==> src/rtl/idt_clk_prog.sv <==
// Serial programmer for the IDT/ICS307 clock synthesizer: shifts a 24-bit word
// MSB first on idt_sclk/idt_data, then pulses idt_strobe to load it.
module idt_clk_prog #(
    parameter int          CLK_DIV       = 4,
    parameter int          STROBE_CYCLES = 4,
    parameter bit          AUTO_INIT     = 1'b1,
    parameter logic [23:0] INIT_CFG      = 24'h000000
) (
    input  logic        osc_clk,
    input  logic        reset,
    input  logic        cfg_valid,
    output logic        cfg_ready,
    input  logic [23:0] cfg_data,
    output logic        busy,
    output logic        done,
    output logic        idt_sclk,
    output logic        idt_data,
    output logic        idt_strobe
);

    localparam int MAXC = (CLK_DIV > STROBE_CYCLES) ? CLK_DIV : STROBE_CYCLES;
    localparam int DW   = $clog2(MAXC + 1);
    localparam logic [DW-1:0] DIV_LOAD = DW'(CLK_DIV - 1);
    localparam logic [DW-1:0] STB_LOAD = DW'(STROBE_CYCLES - 1);

    typedef enum logic [2:0] {
        IDLE, SHIFT_LO, SHIFT_HI, GAP, STROBE, DONE
    } state_t;

    state_t        state, state_n;
    logic [DW-1:0] div_cnt, div_n;
    logic [4:0]    bit_cnt, bit_n;
    logic [23:0]   shreg, shreg_n;
    logic          init_pend, init_n;

    always_comb begin
        state_n = state;
        div_n   = div_cnt;
        bit_n   = bit_cnt;
        shreg_n = shreg;
        init_n  = init_pend;
        case (state)
            IDLE, DONE: begin
                // The pending power-up word takes the place of an external accept
                if (init_pend || (cfg_valid && cfg_ready)) begin
                    state_n = SHIFT_LO;
                    div_n   = DIV_LOAD;
                    bit_n   = 5'd23;
                    shreg_n = init_pend ? INIT_CFG : cfg_data;
                    init_n  = 1'b0;
                end else begin
                    state_n = IDLE;
                end
            end
            SHIFT_LO: begin
                if (div_cnt == '0) begin
                    state_n = SHIFT_HI;
                    div_n   = DIV_LOAD;
                end else begin
                    div_n = div_cnt - 1'b1;
                end
            end
            SHIFT_HI: begin
                if (div_cnt == '0) begin
                    div_n = DIV_LOAD;
                    if (bit_cnt == 5'd0) begin
                        state_n = GAP;
                    end else begin
                        state_n = SHIFT_LO;
                        bit_n   = bit_cnt - 5'd1;
                        shreg_n = {shreg[22:0], 1'b0};
                    end
                end else begin
                    div_n = div_cnt - 1'b1;
                end
            end
            GAP: begin
                if (div_cnt == '0) begin
                    state_n = STROBE;
                    div_n   = STB_LOAD;
                end else begin
                    div_n = div_cnt - 1'b1;
                end
            end
            STROBE: begin
                if (div_cnt == '0) state_n = DONE;
                else               div_n   = div_cnt - 1'b1;
            end
            default: state_n = IDLE;
        endcase
    end

    // Outputs are registered from the next state so each pin is a flop output
    always_ff @(posedge osc_clk) begin
        if (reset) begin
            state      <= IDLE;
            div_cnt    <= '0;
            bit_cnt    <= '0;
            shreg      <= '0;
            init_pend  <= AUTO_INIT;
            cfg_ready  <= 1'b0;
            busy       <= 1'b0;
            done       <= 1'b0;
            idt_sclk   <= 1'b0;
            idt_data   <= 1'b0;
            idt_strobe <= 1'b0;
        end else begin
            state      <= state_n;
            div_cnt    <= div_n;
            bit_cnt    <= bit_n;
            shreg      <= shreg_n;
            init_pend  <= init_n;
            cfg_ready  <= (state_n == IDLE) || (state_n == DONE);
            busy       <= (state_n != IDLE) && (state_n != DONE);
            done       <= (state_n == DONE);
            idt_sclk   <= (state_n == SHIFT_HI);
            idt_data   <= ((state_n == SHIFT_LO) || (state_n == SHIFT_HI)) && shreg_n[23];
            idt_strobe <= (state_n == STROBE);
        end
    end

endmodule

==> config.mk <==
export PLATFORM = asap7
export DESIGN_NAME = idt_clk_prog
export DESIGN_NICKNAME = d
export VERILOG_FILES = /design/src/rtl/idt_clk_prog.sv
export SDC_FILE = /design/constraint.sdc
export NUM_CORES = 1
export LEC_CHECK = 0
export ABC_AREA = 0
export BUFFER_PORTS_ARGS = -buffer_cell BUFx4_ASAP7_75t_R
export CORE_ASPECT_RATIO = 2
export CORE_UTILIZATION = 55
export CORNER = TC
export DETAILED_ROUTE_END_ITERATION = 6
export GPL_TIMING_DRIVEN = 0
export PLACE_DENSITY = 0.84
export SYNTH_ARGS = -nofsm -noshare
export SYNTH_HDL_FRONTEND = slang
export SYNTH_SLANG_ARGS = --single-unit
==> constraint.sdc <==
# times in ps, capacitances in fF
create_clock -name osc_clk -period 315 [get_ports osc_clk]
set_input_delay 63 -clock osc_clk [delete_from_list [all_inputs] [get_ports osc_clk]]
set_output_delay 63 -clock osc_clk [all_outputs]
set_load 1 [all_outputs]
==> impl_metrics.yaml, run 1 <==
synth:
  syn_avg_cell_area_um2: 0.1430
  ys_dominant_reg_cell: "DFFHQNx1_ASAP7_75t_R"
  synth-async-reset-ratio: 0
  postSynthNetCount: 242
  syn-instance-count: 215
  number_of_library_cell_types_mapped_by_synthesis: 34
  ys.warnings.count: 1
  netlist_area_um2: 30.75
  synth.ff_latch_count: 42
  synth_sequential_area_ratio: 0.3983
final_layout:
  final_nets: 282
  areaGrowthSynthToFinish_pct: 20.86
  antenna_cells_inserted: 0
  final_layout_size_suffix_gt1_frac: 0.4844
  multiInputGateArea_um2: 14.70
  number_of_fill_cells: 297
  layout.cells.non_filler: 332
  layout_commonest_cell: "DFFHQNx1_ASAP7_75t_R"
  post-route-util: 0.6915
  seq_area_um2: 12.25
  most_frequent_cells_in_the_layout: "42 x DFFHQNx1_ASAP7_75t_R, 41 x INVx1_ASAP7_75t_R, 32 x BUFx4_ASAP7_75t_R"
  finish.instance_area_um2: 37.16
detailed_routing:
  routed_wl_um: 520
  drt.antenna.violating_nets: 0
  first_iter_violations: 40
  wire_per_inst_um: 1.566
  pre_antenna_drt_iters: 2
  remaining_drc_errors: 0
  via_count: 2003
  vias_per_cell: 6.033
power_and_ir_drop:
  pwr-share-seq: 0.394
  totalPowerFinal_uw: 512.6
  power.ir.vdd_worst_mv: 7.690
  power-per-cell-area_mw_per_mm2: 13790
  leakagePower_nw: 36.02
  switching_share: 0.3478
  power_switching_uw: 178.3
  power.internal_uw: 334.3
  power.clock.fraction: 0.188
  combinational_group_share_of_total_power: 0.418
critical_path:
  crit-reg2reg-capture: "shreg[17]"
  worst_r2r_path_depth: 7
  arrival_ps: 361
  critical_path.max_fanout: 10
  critical_path.endpoint_type: "flop"
  worst_r2r_startpoint: "bit_cnt[1]"
  setup.worst_path.start: "bit_cnt[1]"
  reg2reg_slack_ps: 9
  critical_path.endpoint: "shreg[17]"
  setup.worst_path.start_class: "flop"
  worstPathRequired_ps: 370
  setup.worst_path.class: "reg -> reg"
cts:
  cts.reportedPaths.clkPinSlew_ps: 39
  cts.root.buffer_cell: "BUFx2_ASAP7_75t_R"
  number_of_cts_inserted_buffers: 5
  cts.sinks: 42
  cts.htree.levels: 2
  cts_buffer_depth: 2
  tritoncts: "built"
  insertion_delay_ps: 56
timing:
  drv_slew: 0
  max_slew.worst_pin.slew_ps: 97.61
  setup_viol: 0
  max_freq_mhz: 3267
  maxSlewHeadroom: 0.6950
  finalCritPeriodShare: 0.9716
  tns_ps: 0
  timing.hold.ws_ps: 31.29
  finClkSkew_ps: 5.624
  finalWorstPathRequiredPeriod_ps: 306.1
  unrepaired_setup_endpoints_after_global_routing: "false"
  timing.final.ws_setup_ps: 8.937
  timing.final.hold_violations: 0
floorplan:
  coreArea_um2: 53.74
  fp-row-count: 38
  initial_core_util: 0.5722
  die-width_um: 7.287
  dieArea_um2: 91.63
  floorplan.die.height_um: 12.57
  ios: 33
grt:
  grt_overflow: 0
  wire_length_of_the_first_global_routing_pass_um: 864
  grt_max_degree: 14
  grtUsageTotal: 0.07378
  via_count_of_the_first_global_routing_pass: 2031
placed_design:
  detailed_place.area_um2: 36.23
  place_hpwl_um: 407.3
  preCtsSetupSlack_ps: 6.917
  dp.cells: 323
  number_of_buffers_added_on_ports: 32
  gp_routability_congestion: 0.5150
outcome:
  status: "complete, no violations"
job:
  drv.max_cap_violation_count: 0
hold_path:
  worstHoldPathType: "in -> reg"
-- registers in the layout, indices dropped and copies added, names as in the netlist --
register	cells
state	3
busy	1
done	1
idt_strobe	1
cfg_ready	1
shreg	24
idt_sclk	1
idt_data	1
div_cnt	3
bit_cnt	5
init_pend	1
-- final cells by class --
class                           instances  share of cell area
Tap cell                               76             0.05963
Buffer                                 16             0.04080
Multi-Input combinational cell        114              0.3954
Clock inverter                          1            0.001962
Sequential cell                        42              0.3295
Inverter                               43             0.06159
Timing Repair Buffer                   33             0.09023
Clock buffer                            7             0.02079
-- power by group through the flow --
stage / combinational (mW) / sequential [mW] / clock (mW)
floorplan: 0.179 / 0.209 / 0
detailed placement: 0.211 / 0.211 / 0
global placement: 0.209 / 0.210 / 0
CTS: 0.211 / 0.203 / 0.0976
finish: 0.214 / 0.202 / 0.0963
global route: 0.224 / 0.203 / 0.103
-- how the worst min path moves through the flow --
stage / from / slack (ps) / depth (start not counted) / to
after floorplan: bit_cnt[3] / 62 / 1 / bit_cnt[3]
final: reset / 31 / 3 / done
after detailed placement: bit_cnt[3] / 65 / 1 / bit_cnt[3]
after global placement: bit_cnt[3] / 64 / 1 / bit_cnt[3]
after global routing: reset / 26 / 3 / done
after CTS: reset / 29 / 3 / idt_strobe
-- metal layers --
metal / global-route usage / wire length [um] / vias to the layer above
M1: - / - / 831
M2: 0.1324 / 158 / 1046
M3: 0.1612 / 288 / 101
M4: 0.02625 / 46 / 25
M5: 0.03655 / 27 / 0
M6: 0 / 0 / 0
M7: 0 / 0 / -
-- synth_stat cells (2+ instances only) --
library cell / number / area share
DFFHQNx1_ASAP7_75t_R: 42 / 0.40
INVx1_ASAP7_75t_R: 41 / 0.058
AO222x2_ASAP7_75t_R: 23 / 0.13
AND2x4_ASAP7_75t_R: 18 / 0.085
AND2x2_ASAP7_75t_R: 12 / 0.034
AO21x1_ASAP7_75t_R: 8 / 0.023
BUFx2_ASAP7_75t_R: 8 / 0.019
AND3x1_ASAP7_75t_R: 5 / 0.014
AND4x1_ASAP7_75t_R: 5 / 0.017
AOI211x1_ASAP7_75t_R: 5 / 0.028
BUFx3_ASAP7_75t_R: 4 / 0.011
BUFx6f_ASAP7_75t_R: 4 / 0.019
NAND2x1_ASAP7_75t_R: 4 / 0.011
OR3x1_ASAP7_75t_R: 4 / 0.011
AOI21x1_ASAP7_75t_R: 3 / 0.011
NOR2x1_ASAP7_75t_R: 3 / 0.0085
OA211x2_ASAP7_75t_R: 3 / 0.011
OAI21x1_ASAP7_75t_R: 3 / 0.011
AO32x1_ASAP7_75t_R: 2 / 0.0076
OA21x2_ASAP7_75t_R: 2 / 0.0066
OR4x1_ASAP7_75t_R: 2 / 0.0066
XNOR2x2_ASAP7_75t_R: 2 / 0.010
-- critical path: stages, from the launching register on --
cell and delay [ps]:
DFFHQNx1_ASAP7_75t_R 71, AND5x1_ASAP7_75t_R 39, OR5x1_ASAP7_75t_R 52, BUFx6f_ASAP7_75t_R 23, OA21x2_ASAP7_75t_R 28, BUFx6f_ASAP7_75t_R 27
AO222x2_ASAP7_75t_R 43, AND2x4_ASAP7_75t_R 19
-- kinds of logic (layout without fill, tap and decap cells) --
kind of cell / Yosys count / after routing / share of synthesized area
compound gates: 50 / 50 / 0.2352
xor+xnor: 3 / 3 / 0.01565
buf+inv: 59 / 100 / 0.1238
flops: 42 / 42 / 0.3983
simple gates: 61 / 61 / 0.2271
-- timing repair --
item / CTS / global route
setup buffers: 0 / 1
resized for setup: 0 / 0
setup endpoints to repair: 0 / 17
hold buffers: 0 / 0
Note: power is estimated with default switching activity, not from simulation.
==> inputs of run 2 (changes only) <==
- CORE_ASPECT_RATIO: 2 -> unset
==> impl_metrics.yaml, run 2 (synthesis results as in run 1) <==
grt:
  grt_max_degree: 13
  grt_overflow: 0
  grt.m2_usage: 0.1622
  wire_length_of_the_first_global_routing_pass_um: 841
  globalRoute.busiestLayer: "M2"
  gr_layer_usage_m3: 0.1387
  grtUsageTotal: 0.07310
  globalRoutem4Util: 0.01896
  via_count_of_the_first_global_routing_pass: 1982
final_layout:
  most_frequent_cells_in_the_layout: "42 x DFFHQNx1_ASAP7_75t_R, 41 x INVx1_ASAP7_75t_R, 32 x BUFx4_ASAP7_75t_R"
  finish.instance_area_um2: 36.45
  number_of_flip_flops_in_the_largest_register: 24
  number_of_fill_cells: 285
  areaGrowthSynthToFinish_pct: 18.54
  layout_top_registers: "shreg x24, bit_cnt x5"
  antenna_cells_inserted: 0
  final_nets: 282
  layout_commonest_cell: "DFFHQNx1_ASAP7_75t_R"
  layout.cells.non_filler: 309
  final_layout_size_suffix_gt1_frac: 0.4824
  top_register: "shreg"
cts:
  cts.root.buffer_cell: "BUFx2_ASAP7_75t_R"
  cts.htree.levels: 2
  cts_hold_buffers: 0
  cts_buffer_depth: 2
  number_of_cts_inserted_buffers: 5
  cts.sinks: 42
  tritoncts: "built"
  insertion_delay_ps: 55
  cts-resized-gates: 0
  cts_setup_buffers: 1
  cts.reportedPaths.clkPinSlew_ps: 37
hold_path:
  min_path_cells: 3
  worstHoldPathType: "in -> reg"
timing:
  finalCritPeriodShare: 0.9712
  tns_ps: 0
  max_slew.worst_pin.slew_ps: 96.88
  finalWorstPathRequiredPeriod_ps: 305.9
  timing.final.hold_violations: 0
  timing.hold.ws_ps: 32.17
  drv_slew: 0
  setup_viol: 0
  maxSlewHeadroom: 0.6972
  finClkSkew_ps: 5.486
  unrepaired_setup_endpoints_after_global_routing: "false"
  max_freq_mhz: 3269
job:
  drv.max_cap_violation_count: 0
floorplan:
  coreArea_um2: 53.93
  fp-row-count: 27
  die-width_um: 9.477
  ios: 33
  initial_core_util: 0.5702
  dieArea_um2: 89.81
  floorplan.die.height_um: 9.477
critical_path:
  arrival_ps: 360
  setup.worst_path.start_class: "flop"
  setup.worst_path.class: "reg -> reg"
  worstPathRequired_ps: 369
  critical_path.max_fanout: 10
  worst_r2r_path_depth: 7
  critical_path.endpoint_type: "flop"
detailed_routing:
  remaining_drc_errors: 0
  pre_antenna_drt_iters: 4
  drt.antenna.violating_nets: 0
  routed_wl_um: 492
  vias_per_cell: 6.638
  first_iter_violations: 42
  wire_per_inst_um: 1.592
  via_count: 2051
placed_design:
  place_hpwl_um: 368.8
  gp_routability_congestion: 0.5042
  number_of_buffers_added_on_ports: 32
  detailed_place.area_um2: 35.59
  dp.cells: 301
outcome:
  status: "complete, no violations"
power_and_ir_drop:
  power_switching_uw: 175.1
  combinational_group_share_of_total_power: 0.422
  power-per-cell-area_mw_per_mm2: 13950
  power.ir.vdd_worst_mv: 3.232
  leakagePower_nw: 35.94
  power.internal_uw: 333.2
  power.clock.fraction: 0.183
  pwr-share-seq: 0.395
  switching_share: 0.3445
  totalPowerFinal_uw: 508.4
run 2: changes by cell type in the layout (fill, tap and decap cells not counted), sizes merged:
cell / previous run / this run
INV: 43 / 42
run 2: power by group through the flow:
stage | clock, mW | sequential, mW | combinational [mW]
final | 0.0929 | 0.201 | 0.214
after global routing | 0.0986 | 0.202 | 0.225
after CTS | 0.0946 | 0.201 | 0.215
after detailed placement | 0 | 0.210 | 0.210
after global placement | 0 | 0.210 | 0.208
after floorplan | 0 | 0.209 | 0.179
run 2: cell type report:
cell class | instances | area, um2 | share of cell area
buffer | 16 | 1.516 | 0.04160
clock buffer | 7 | 0.7727 | 0.02120
inverter | 43 | 2.289 | 0.06280
multi-input combinational | 114 | 14.70 | 0.4032
sequential | 42 | 12.25 | 0.3360
tap | 54 | 1.575 | 0.04320
timing repair buffer | 33 | 3.353 | 0.09200
run 2: final timing paths:
| check | slack, ps | to | from |
|---|---|---|---|
| max | 9 | shreg[13] | div_cnt[1] |
| min | 32 | idt_strobe | reset |
| min reg2reg | 63 | bit_cnt[3] | bit_cnt[3] |
| max reg2reg | 9 | shreg[13] | div_cnt[1] |
run 2: per-stage QoR:
step / setup WS (ps) / util
final: 9.081 / 0.6759
after global routing: 3.956 / 0.6759
after CTS: 11.31 / 0.6759
after detailed placement: 8.937 / 0.6599
after global placement: 8.819 / 0.6599
after floorplan: 25.54 / -
run 2: routing by layer:
layer | vias to the layer above | wire [um]
M1 | 830 | -
M2 | 1100 | 188
M3 | 91 | 235
M4 | 30 | 34
M5 | 0 | 33
M6 | 0 | 0
M7 | - | 0
run 2: critical path, cell delays in order, from the launching register on:
cell	delay, ps
DFFHQNx1_ASAP7_75t_R	84
NAND3x2_ASAP7_75t_R	23
OR5x1_ASAP7_75t_R	54
BUFx6f_ASAP7_75t_R	24
OA21x2_ASAP7_75t_R	28
BUFx6f_ASAP7_75t_R	27
AO222x2_ASAP7_75t_R	43
AND2x4_ASAP7_75t_R	19
